===== config.mk =====
export PLATFORM = ihp-sg13g2
export DESIGN_NAME = vector_divider_32bit
export DESIGN_NICKNAME = d
export VERILOG_FILES = /design/src/rtl/vector_divider_32bit.sv
export SDC_FILE = /design/constraint.sdc
export NUM_CORES = 1
export LEC_CHECK = 0
export BUFFER_PORTS_ARGS = -buffer_cell sg13g2_buf_2
export CAP_MARGIN = 20
export CORE_MARGIN = 22
export CORE_UTILIZATION = 62
export DETAILED_ROUTE_END_ITERATION = 12
export HOLD_SLACK_MARGIN = 0.05
export PLACE_DENSITY = 0.89
export SLEW_MARGIN = 25
export SYNTH_ARGS = -nofsm -noshare
export SYNTH_HDL_FRONTEND = slang
export SYNTH_SLANG_ARGS = --single-unit

===== constraint.sdc =====
create_clock -name clk -period 2.4 [get_ports clk]
set_input_delay 0.36 -clock clk [delete_from_list [all_inputs] [get_ports clk]]
set_output_delay 0.36 -clock clk [all_outputs]
set_load 0.005 [all_outputs]

===== src/rtl/vector_divider_32bit.sv =====
`timescale 1ns/1ps
`default_nettype none
// +-----------------------------------------------------------------------+
// | vector_divider_32bit: iterative unsigned SIMD restoring divider,      |
// | 4x8 / 2x16 / 1x32 lanes, one quotient bit per lane per cycle.         |
// | Revision: 1.0                                                         |
// +-----------------------------------------------------------------------+
module vector_divider_32bit (
   input  logic        clk,
   input  logic        rst,
   input  logic        in_valid,
   output logic        in_ready,
   input  logic [31:0] dividend_32bit,
   input  logic [31:0] divisor_32bit,
   input  logic [1:0]  precision,
   output logic        out_valid,
   input  logic        out_ready,
   output logic [31:0] quotient_32bit,
   output logic [31:0] remainder_32bit,
   output logic [3:0]  div_by_zero
);

   typedef enum logic [1:0] {
      IDLE = 2'd0,
      BUSY = 2'd1,
      DONE = 2'd2
   } state_t;

   state_t      r_state;
   state_t      w_state_nxt;

   logic [31:0] r_dvd;
   logic [31:0] r_dvs;
   logic [31:0] r_rem;
   logic [1:0]  r_prec;
   logic [5:0]  r_count;

   logic [31:0] w_rem_nxt;
   logic [31:0] w_dvd_nxt;
   logic [32:0] w_res;
   logic [3:0]  w_dbz;
   logic [5:0]  w_last_idx;
   logic        w_accept;
   logic        w_last;

   // Lane-agnostic step: operands arrive zero-extended, so one 33-bit
   // compare/subtract serves every lane width without borrow leakage.
   function automatic logic [32:0] div_step(input logic [32:0] rem_sh,
                                            input logic [31:0] dvs);
      logic [31:0] diff;
      diff = rem_sh[31:0] - dvs;
      if (rem_sh >= {1'b0, dvs})
         div_step = {1'b1, diff};
      else
         div_step = {1'b0, rem_sh[31:0]};
   endfunction

   always_comb begin
      w_rem_nxt = r_rem;
      w_dvd_nxt = r_dvd;
      w_res     = '0;
      case (r_prec)
         2'b00: begin
            for (int i = 0; i < 4; i++) begin
               w_res = div_step({24'd0, r_rem[i*8 +: 8], r_dvd[i*8+7]},
                                {24'd0, r_dvs[i*8 +: 8]});
               w_rem_nxt[i*8 +: 8] = w_res[7:0];
               w_dvd_nxt[i*8 +: 8] = {r_dvd[i*8 +: 7], w_res[32]};
            end
         end
         2'b01: begin
            for (int i = 0; i < 2; i++) begin
               w_res = div_step({16'd0, r_rem[i*16 +: 16], r_dvd[i*16+15]},
                                {16'd0, r_dvs[i*16 +: 16]});
               w_rem_nxt[i*16 +: 16] = w_res[15:0];
               w_dvd_nxt[i*16 +: 16] = {r_dvd[i*16 +: 15], w_res[32]};
            end
         end
         default: begin
            w_res     = div_step({r_rem, r_dvd[31]}, r_dvs);
            w_rem_nxt = w_res[31:0];
            w_dvd_nxt = {r_dvd[30:0], w_res[32]};
         end
      endcase
   end

   always_comb begin
      w_dbz      = '0;
      w_last_idx = 6'd31;
      case (r_prec)
         2'b00: begin
            w_last_idx = 6'd7;
            for (int i = 0; i < 4; i++)
               w_dbz[i] = (r_dvs[i*8 +: 8] == 8'd0);
         end
         2'b01: begin
            w_last_idx = 6'd15;
            w_dbz      = {{2{r_dvs[31:16] == 16'd0}}, {2{r_dvs[15:0] == 16'd0}}};
         end
         default: begin
            w_last_idx = 6'd31;
            w_dbz      = {4{r_dvs == 32'd0}};
         end
      endcase
   end

   assign w_last   = (r_count == w_last_idx);
   assign w_accept = in_valid && (r_state == IDLE);

   always_ff @(posedge clk or negedge rst) begin
      if (!rst)
         r_state <= IDLE;
      else
         r_state <= w_state_nxt;
   end

   always_comb begin
      w_state_nxt = r_state;
      in_ready    = 1'b0;
      out_valid   = 1'b0;
      case (r_state)
         IDLE: begin
            in_ready = rst;
            if (in_valid)
               w_state_nxt = BUSY;
         end
         BUSY: begin
            if (w_last)
               w_state_nxt = DONE;
         end
         DONE: begin
            out_valid = 1'b1;
            if (out_ready)
               w_state_nxt = IDLE;
         end
         default: w_state_nxt = IDLE;
      endcase
   end

   // Quotient bits replace dividend bits as they shift out of r_dvd.
   always_ff @(posedge clk or negedge rst) begin
      if (!rst) begin
         r_dvd           <= '0;
         r_dvs           <= '0;
         r_rem           <= '0;
         r_prec          <= '0;
         r_count         <= '0;
         quotient_32bit  <= '0;
         remainder_32bit <= '0;
         div_by_zero     <= '0;
      end else if (w_accept) begin
         r_dvd   <= dividend_32bit;
         r_dvs   <= divisor_32bit;
         r_prec  <= precision;
         r_rem   <= '0;
         r_count <= '0;
      end else if (r_state == BUSY) begin
         r_dvd   <= w_dvd_nxt;
         r_rem   <= w_rem_nxt;
         r_count <= r_count + 6'd1;
         if (w_last) begin
            quotient_32bit  <= w_dvd_nxt;
            remainder_32bit <= w_rem_nxt;
            div_by_zero     <= w_dbz;
         end
      end
   end

endmodule
`default_nettype wire

==> impl_metrics.toml, run 1 <==
[drt]
num_vias = 16094
wl_per_cell_microns = 31.56
drc = 0
drt_iter0_markers = 1720
wirelength_microns = 68510
drt-pass1-iter-count = 5
vias_per_cell = 7.413
ant_nets = 0

[logic_synthesis]
muxShareOfSynthArea = 0.03951
synth_fp_nets = 1988
synthFlopType = "dfrbpq_1"
synth_xor_area_frac = 0.03923
synth-compound-area-share = 0.1914
ys_warn_count = 1
ys_ff_latch = 174
synth_area_sq_um = 26270
synth_cells = 1918
synth_comb_area_leader = "simple AND/OR/NAND/NOR gates"
synth_area_per_cell_sq_um = 13.70
ys_types = 44
synth-simple-area-share = 0.2840
ys_seq_area_frac = 0.3245

[clocking]
ctsHoldBuffers = 0
cts_made_buffers = 49
clock_sinks = 174
clock-root-buffer = "buf_8"
tritoncts = "done"
path_clk_slew_ns = 0.03
clk_latency_ns = 0.38
ctsLongestPathBuffers = 3
h-tree-depth = 5

[place]
portBuffers = 139
gp_congestion = 0.5878
dp_hpwl_microns = 52840

[timing]
timing.final.crit_share = 1.007
final.setup.worst_slack_ns = -0.01667
slew_viol_final = 0
setup_viol = 1
finalHoldViolCount = 0
tightest_slew_ns = 0.3832
slew_headroom = 0.8472
setup_tns_ns = -0.01667
finClkSkew_ns = 0.007758
drv_fanout = 1
timing.fmax_ghz = 0.4138
period_needed_ns = 2.417
rsz0062_at_grt = "yes"

[setup_path]
cp.arrival_ns = 2.64
cp_max_fo = 8
setup.worst_path.start_class = "flip-flop"
critPathKind = "reg -> reg"
cp-end-kind = "flip-flop"
worst-endpoint-required_ns = 2.62

[die]
die_y_microns = 249.8
start_util = 0.6265
die_w_microns = 249.8
rows = 54
taps = 0
boundaryPins = 140
coreArea_sq_um = 41930
dieArea_sq_um = 62420

[layout]
drive_gt1_frac = 0.1386
area_growth_pct = 9.351
diodes = 0
fin_nets = 2229

[global_routing]
antenna_found_initial = 0
grt_max_degree = 17
grt_util_all_layers = 0.1381
first_global_vias = 14430
grt_pass1_wl_microns = 101200
grt_overflow = 0

[outcome]
violations = "max-fanout violations, negative setup slack"
outcome = "finished with violations"

[job]
maxCapViolCount = 0

[hold_path]
hold_path_class = "in -> reg"
-- cells in the mapped netlist, types with 27 or more instances --
cell type  number  area, sq um
nand2_1       230         1669
buf_1         110        798.3
nor2_1        139         1009
a221oi_1       58        841.9
nand4_1        43        468.1
xnor2_1        46        667.7
nor4_1         27        293.9
dfrbpq_1      174         8524
a22oi_1        74        802.8
inv_1          67        364.7
a21oi_1       108        979.8
a21o_1         49        622.3
o21ai_1       190         1724
nand3_1        72        653.2
buf_8          27        636.9
buf_2          66        598.8
and2_1         41        372.0
nand2b_1       52        471.7
mux2_1         55        997.9
nor3_1         41        372.0
nor2b_1        48        435.5
-- stage by stage --
stage / cell area, sq um / util / hold slack [ns] / worst slack [ns] / cells
2_1_floorplan: 26270 / - / 0.2702 / 0.4078 / 1918
4_1_cts: 28170 / 0.6718 / 0.1092 / 0.03922 / 2121
6_report: 28730 / 0.6851 / 0.1443 / -0.01667 / 2171
5_1_grt: 28730 / 0.6851 / 0.1125 / -0.05597 / 2171
3_5_place_dp: 26570 / 0.6337 / 0.2759 / -0.05949 / 2056
3_3_place_gp: 26570 / 0.6337 / 0.2720 / -0.03162 / 2056
-- worst paths after layout --
check | from | endpoint | slack, ns | cells after the start
worst max-delay path | r_dvs[8]$_DFFE_PN0P_ | r_rem[11]$_DFFE_PN0P_ | -0.02 | 13
worst min-delay path | divisor_32bit[27] | r_dvs[27]$_DFFE_PN0P_ | 0.14 | 3
worst max register to register | r_dvs[8]$_DFFE_PN0P_ | r_rem[11]$_DFFE_PN0P_ | -0.02 | 13
worst min register to register | remainder_32bit[3]$_DFFE_PN0P_ | remainder_32bit[3]$_DFFE_PN0P_ | 0.28 | 2
max in group asynchronous | rst | r_rem[11]$_DFFE_PN0P_ | 1.37 | 4
min in group asynchronous | rst | r_dvs[26]$_DFFE_PN0P_ | 0.21 | 1
-- timing repair --
item,in CTS,in global routing
pin swaps,1,30
setup buffers,2,50
resized for setup,1,35
setup endpoints to repair,5,54
-- metal layers --
metal	GRT usage	wire [microns]
Metal3	0.2105	29620
Metal4	0.01391	8935
Metal5	0	267
Metal2	0.3445	29690
-- cell families after synthesis --
group           count (synthesis)
xor+xnor                       71
flops                         174
simple gates                  823
compound gates                483
buf+inv                       310
mux                            57
-- state kept, by name (all words and copies together) (netlist names) --
signal	count
div_by_zero	4
r_count	6
r_rem	32
r_prec	2
r_state	2
quotient_32bit	32
r_dvs	32
r_dvd	32
remainder_32bit	32
-- final cells by class --
cell class | count | area [sq um]
clock buffers | 49 | 1504
clock inverters | 14 | 76.20
fillers | 1949 | 13210
inverters | 73 | 417.3
multi-input cells | 1434 | 14620
flip-flops and latches | 174 | 8540
repair buffers | 427 | 3569
-- placed cells by master, fill, tap and decap left out, types with 39 or more instances in the layout --
cell type    n
nand2b_1    49
dfrbpq_1   165
nand2_1    228
a221oi_1    58
nand4_1     43
a21o_1      48
xnor2_1     46
nor2b_1     46
nand3_1     72
nor2_1     137
mux2_1      55
and2_1      40
buf_8       39
a21oi_1    107
o21ai_1    190
buf_2      165
inv_1       80
a22oi_1     74
nor3_1      41
buf_1      246
-- worst max-delay path, cell delays in order (launching register included) --
cell and delay [ns]:
dfrbpq_1 0.22, buf_8 0.11, buf_1 0.18, nand2b_2 0.17, a21oi_1 0.17, nor2_1 0.14, a221oi_1 0.26, nor2b_1 0.09
buf_1 0.18, a21oi_1 0.16, a22oi_1 0.09, a22oi_1 0.12, xnor2_1 0.21, o21ai_1 0.17
Power of run 1 is not shown: default switching activity piles up to over one toggle a cycle in this logic, so the estimate is an artifact.
==> inputs of run 2 (changes only) <==
- CORE_UTILIZATION: 62 -> 55
- CTS_CLUSTER_SIZE: unset -> 5
- HOLD_SLACK_MARGIN: 0.05 -> unset
- PLACE_DENSITY: 0.89 -> 0.81
==> run 2 against run 1 <==
The flow finishes with violations (max-fanout violations). Final cell count shrank 0.51%. Die area is 10% higher. Via count fell by 3.9%. Register-to-register slack better by 0.02 ns. Core utilization fell by 7.8 points. Worst setup slack improved by 0.017 ns. Highest routed layer unchanged.
==> impl_metrics.toml, run 2 (synthesis gave the netlist of run 1 again) <==
[die]
start_util = 0.5583
rows = 57
die_y_microns = 262.6
taps = 0
boundaryPins = 140
dieArea_sq_um = 68930
coreArea_sq_um = 47060
die_w_microns = 262.6

[setup_path]
crit_chain = "nand2b_1, a221oi_1, or4_1, a221oi_1, nand4_1, buf_2, buf_1, a21oi_2, a221oi_1, buf_4, buf_2, buf_8, o21ai_1, nand4_1, o21ai_1"
crit_buf_inv = 5
cp.arrival_ns = 2.63
cp_max_fo = 7
cpLargestDelayFamily = "simple AND/OR/NAND/NOR gates"
critPathKind = "reg -> reg"
cp_common_cell = "a221oi_1"
slowest_stage = "dfrbpq_1"
cp-end-kind = "flip-flop"
worst-endpoint-required_ns = 2.63
max_stage_delay_ns = 0.24
setup.worst_path.start_class = "flip-flop"
rr_worst_depth = 15
crit_cells = 15

[job]
maxCapViolCount = 0

[clocking]
cts_made_buffers = 49
ctsLongestPathBuffers = 3
clk_latency_ns = 0.38
h-tree-depth = 5
path_clk_slew_ns = 0.03
clock-root-buffer = "buf_8"
tritoncts = "done"
clock_sinks = 174

[timing]
slew_viol_final = 0
setup_tns_ns = 0
tightest_slew_ns = 0.4277
finClkSkew_ns = 0.02726
rsz0062_at_grt = "yes"
timing.final.crit_share = 0.9997
worst_hold_slack_ns = 0.1348
setup_viol = 0
finalHoldViolCount = 0
slew_headroom = 0.8294
timing.fmax_ghz = 0.4168
period_needed_ns = 2.399
drv_fanout = 1

[place]
dp_hpwl_microns = 52590
gp_congestion = 0.5704
portBuffers = 139
postPlaceCellArea_sq_um = 26420

[global_routing]
grt_overflow = 0
antenna_found_initial = 0
grt_util_all_layers = 0.1226
first_global_vias = 14305
grt_pass1_wl_microns = 99970
grt_max_degree = 17

[layout]
final_common_cell = "buf_1"
diodes = 0
final_cell_area_sq_um = 28590
layout_common_cells = "238 x buf_1, 228 x nand2_1, 190 x o21ai_1"
drive_gt1_frac = 0.1384
area_growth_pct = 8.820
fin_nets = 2218

[drt]
ant_nets = 0
drt_iter0_markers = 1508
drc = 0
num_vias = 15465
wl_per_cell_microns = 30.96
vias_per_cell = 7.160
wirelength_microns = 66880
drt-pass1-iter-count = 5

[hold_path]
hold_path_class = "in -> reg"
hold_path_depth = 3

[outcome]
violations = "max-fanout violations"
outcome = "finished with violations"
[run 2: cell count changes in the layout (fill, tap and decap cells not counted), moves of 2 or more]
cell / delta
buf_2: +6
buf_1: -8
nand2b_1: +2
buf_4: -8
nand2b_2: -2
[run 2: layout make-up]
cell class                 instances  area, sq um
fill                            2511        18470
multi-input combinational       1434        14630
sequential                       174         8542
timing repair buffer             416         3426
clock buffer                      49         1504
inverter                          73        411.9
clock inverter                    14        76.20
[run 2: repair_timing]
item                                    CTS  global route
hold buffers                              0             0
endpoints found under the setup margin   10            66
pin swaps                                 0            55
setup buffers                             0            56
gates resized for setup                   1            44
[run 2: stage by stage]
step,setup slack [ns],util,instances
after detailed placement,-0.05031,0.5615,2043
after global routing,-0.1443,0.6075,2160
after floorplan,0.4078,-,1918
after CTS,0.00006239,0.5951,2106
final,0.0006348,0.6075,2160
after global placement,0.02953,0.5615,2043
[run 2: worst paths after layout]
kind / from / to / slack, ns
hold / removal: divisor_32bit[4] / r_dvs[4]$_DFFE_PN0P_ / 0.13
hold reg to reg: remainder_32bit[5]$_DFFE_PN0P_ / remainder_32bit[5]$_DFFE_PN0P_ / 0.28
setup reg to reg: r_dvs[7]$_DFFE_PN0P_ / r_rem[30]$_DFFE_PN0P_ / 0.0006
max in group asynchronous: rst / quotient_32bit[29]$_DFFE_PN0P_ / 1.44
setup / recovery: r_dvs[7]$_DFFE_PN0P_ / r_rem[30]$_DFFE_PN0P_ / 0.0006
min in group asynchronous: rst / r_rem[12]$_DFFE_PN0P_ / 0.31
[run 2: layer usage]
| layer | routed length, microns | vias to the layer above | GRT usage |
|---|---|---|---|
| Metal5 | 432 | - | 0.001199 |
| Metal2 | 29920 | 7164 | 0.2962 |
| Metal1 | - | 7259 | - |
| Metal4 | 6320 | 39 | 0.006678 |
| Metal3 | 30200 | 1003 | 0.1971 |
[run 2: tightest hold or removal path, delay by kind of cell]
| kind | cells | cell delay, ns |
|---|---|---|
| and+or+nand+nor | 1 | 0.03 |
| buffers and inverters | 1 | 0.06 |
| AOI/OAI and AO/OA | 1 | 0.04 |
Power of run 2 is left out for the same reason.
==> inputs of run 3 (changes only) <==
- PLACE_DENSITY: 0.81 -> 0.84
- SLEW_MARGIN: 25 -> 15
- clock period: 2.4 -> 2.1 ns (I/O delays scaled with it)
==> run 3 against run 2 <==
Via count is 13% higher. Fmax rose by 3.9%. Critical path depth unchanged. Wire length is 14% higher. Critical path type unchanged. First-iteration DRC count is 34% higher. Register-to-register slack worse by 0.21 ns. Clock-buffer cell count did not move. Sequential share of layout area decreased by 2.5 points. The run ends with max-fanout violations, negative setup slack unresolved. Final cell count is 11% higher.
==> impl_metrics.toml, run 3 (synthesis gave the netlist of run 1 again) <==
[timing]
final.setup.worst_slack_ns = -0.2100
finalHoldViolCount = 0
period_needed_ns = 2.310
rsz0062_at_grt = "yes"
tightest_slew_ns = 0.4255
timing.fmax_ghz = 0.4329
timing.final.crit_share = 1.100
slew_viol_final = 0
setup_viol = 63
drv_fanout = 1
slew_headroom = 0.8303
worst_hold_slack_ns = 0.09983
finClkSkew_ns = 0.03787

[setup_path]
crit_cells = 15
max_stage_delay_ns = 0.23
cp-endpoint = "remainder_32bit[25]$_DFFE_PN0P_"
critPathKind = "reg -> reg"
timing.rr.start = "r_dvs[11]$_DFFE_PN0P_"
crit_chain = "xor2_1, nand2b_1, nor2_1, a221oi_1, nand4_1, buf_4, a21oi_2, buf_8, buf_16, buf_8, mux2_2, o21ai_1, buf_2, nand4_1, nand3b_1"
cp-startpoint = "r_dvs[11]$_DFFE_PN0P_"
r2r_setup_slack_ns = -0.21
cp.arrival_ns = 2.58
crit_buf_inv = 5
cp_max_fo = 4
timing.rr.end = "remainder_32bit[25]$_DFFE_PN0P_"
worst-endpoint-required_ns = 2.37
rr_worst_depth = 15
slowest_stage = "dfrbpq_1"
cp-end-kind = "flip-flop"
setup.worst_path.start_class = "flip-flop"
cpLargestDelayFamily = "simple AND/OR/NAND/NOR gates"

[die]
die_w_microns = 262.6
taps = 0
boundaryPins = 140
coreArea_sq_um = 47060
start_util = 0.5583
dieArea_sq_um = 68930
die_y_microns = 262.6
rows = 57

[global_routing]
grt_pass1_wl_microns = 108000
antenna_found_initial = 0
grt_util_all_layers = 0.1328
first_global_vias = 15156
grt_max_degree = 17
grt_overflow = 0

[layout]
final_common_cell = "buf_1"
multi_input_area_sq_um = 14780
area_growth_pct = 19.13
fin_nets = 2451
diodes = 0
seq_area_sq_um = 8559
layout_common_cells = "375 x buf_1, 224 x nand2_1, 218 x buf_2"
drive_gt1_frac = 0.1789
fillers = 2184

[drt]
num_vias = 17518
drt-pass1-iter-count = 5
drc = 0
wirelength_microns = 76510
drt_iter0_markers = 2022
wl_per_cell_microns = 31.97
vias_per_cell = 7.321
ant_nets = 0

[place]
portBuffers = 139
dp_hpwl_microns = 55510
place_ws_ns = -0.2669
gp_congestion = 0.6028

[clocking]
clock-root-buffer = "buf_8"
h-tree-depth = 5
clk_latency_ns = 0.40
cts_made_buffers = 49
clock_sinks = 174
ctsLongestPathBuffers = 3
tritoncts = "done"
path_clk_slew_ns = 0.03

[hold_path]
hold_path_class = "in -> reg"

[job]
maxCapViolCount = 0

[outcome]
outcome = "finished with violations"
violations = "max-fanout violations, negative setup slack"
## run 3: changes by cell type in the layout (fill, tap and decap cells not counted), moves of 9 or more
cell           delta
dfrbpq_1          -9
buf_2            +47
buf_4            +10
dfrbpq_2          +9
dlygate4sd3_1     +9
buf_8            +25
buf_1           +137
## run 3: repair_timing
action / in CTS / in global routing
hold endpoints to repair: 0 / 9
hold buffers: 0 / 9
gates cloned: 0 / 0
setup buffers: 36 / 106
setup endpoints to repair: 57 / 66
pin swaps: 68 / 115
resized for setup: 31 / 120
## run 3: how the worst min path moves through the flow
stage / cells after the start / to / slack, ns / startpoint
floorplan: 2 / quotient_32bit[0]$_DFFE_PN0P_ / 0.27 / quotient_32bit[0]$_DFFE_PN0P_
detailed placement: 2 / remainder_32bit[1]$_DFFE_PN0P_ / 0.28 / remainder_32bit[1]$_DFFE_PN0P_
global placement: 2 / remainder_32bit[5]$_DFFE_PN0P_ / 0.27 / remainder_32bit[5]$_DFFE_PN0P_
CTS: 3 / r_dvs[2]$_DFFE_PN0P_ / 0.07 / divisor_32bit[2]
finish: 3 / r_prec[1]$_DFFE_PN0P_ / 0.1 / precision[1]
global route: 2 / r_dvs[26]$_DFFE_PN0P_ / 0.002 / divisor_32bit[26]
## run 3: layer usage
metal	track usage	routed length [microns]	share of wire
Metal4	0.01701	12010	0.16
Metal2	0.3276	32410	0.42
Metal5	0.0006495	839	0.011
Metal3	0.2014	31240	0.41
## run 3: area by class of cell
type / instances / share of cell area
Clock inverter: 14 / 0.002435
Multi-Input combinational cell: 1434 / 0.4723
Clock buffer: 49 / 0.04806
Inverter: 73 / 0.01345
Timing Repair Buffer: 649 / 0.1903
Sequential cell: 174 / 0.2735
## run 3: through the flow
step,util,std cells,TNS [ns],cell area (sq um)
3_3_place_gp,0.5880,2185,-2.595,27670
2_1_floorplan,-,1918,0,26270
6_report,0.6651,2393,-5.687,31300
5_1_grt,0.6651,2393,-11.34,31300
3_5_place_dp,0.5880,2185,-5.146,27670
4_1_cts,0.6316,2284,-2.724,29720
## run 3: worst min-delay path: stages
cell and delay [ns]:
buf_2 0.06, nand2_1 0.03, o21ai_1 0.04
Power of run 3 is left out for the same reason.
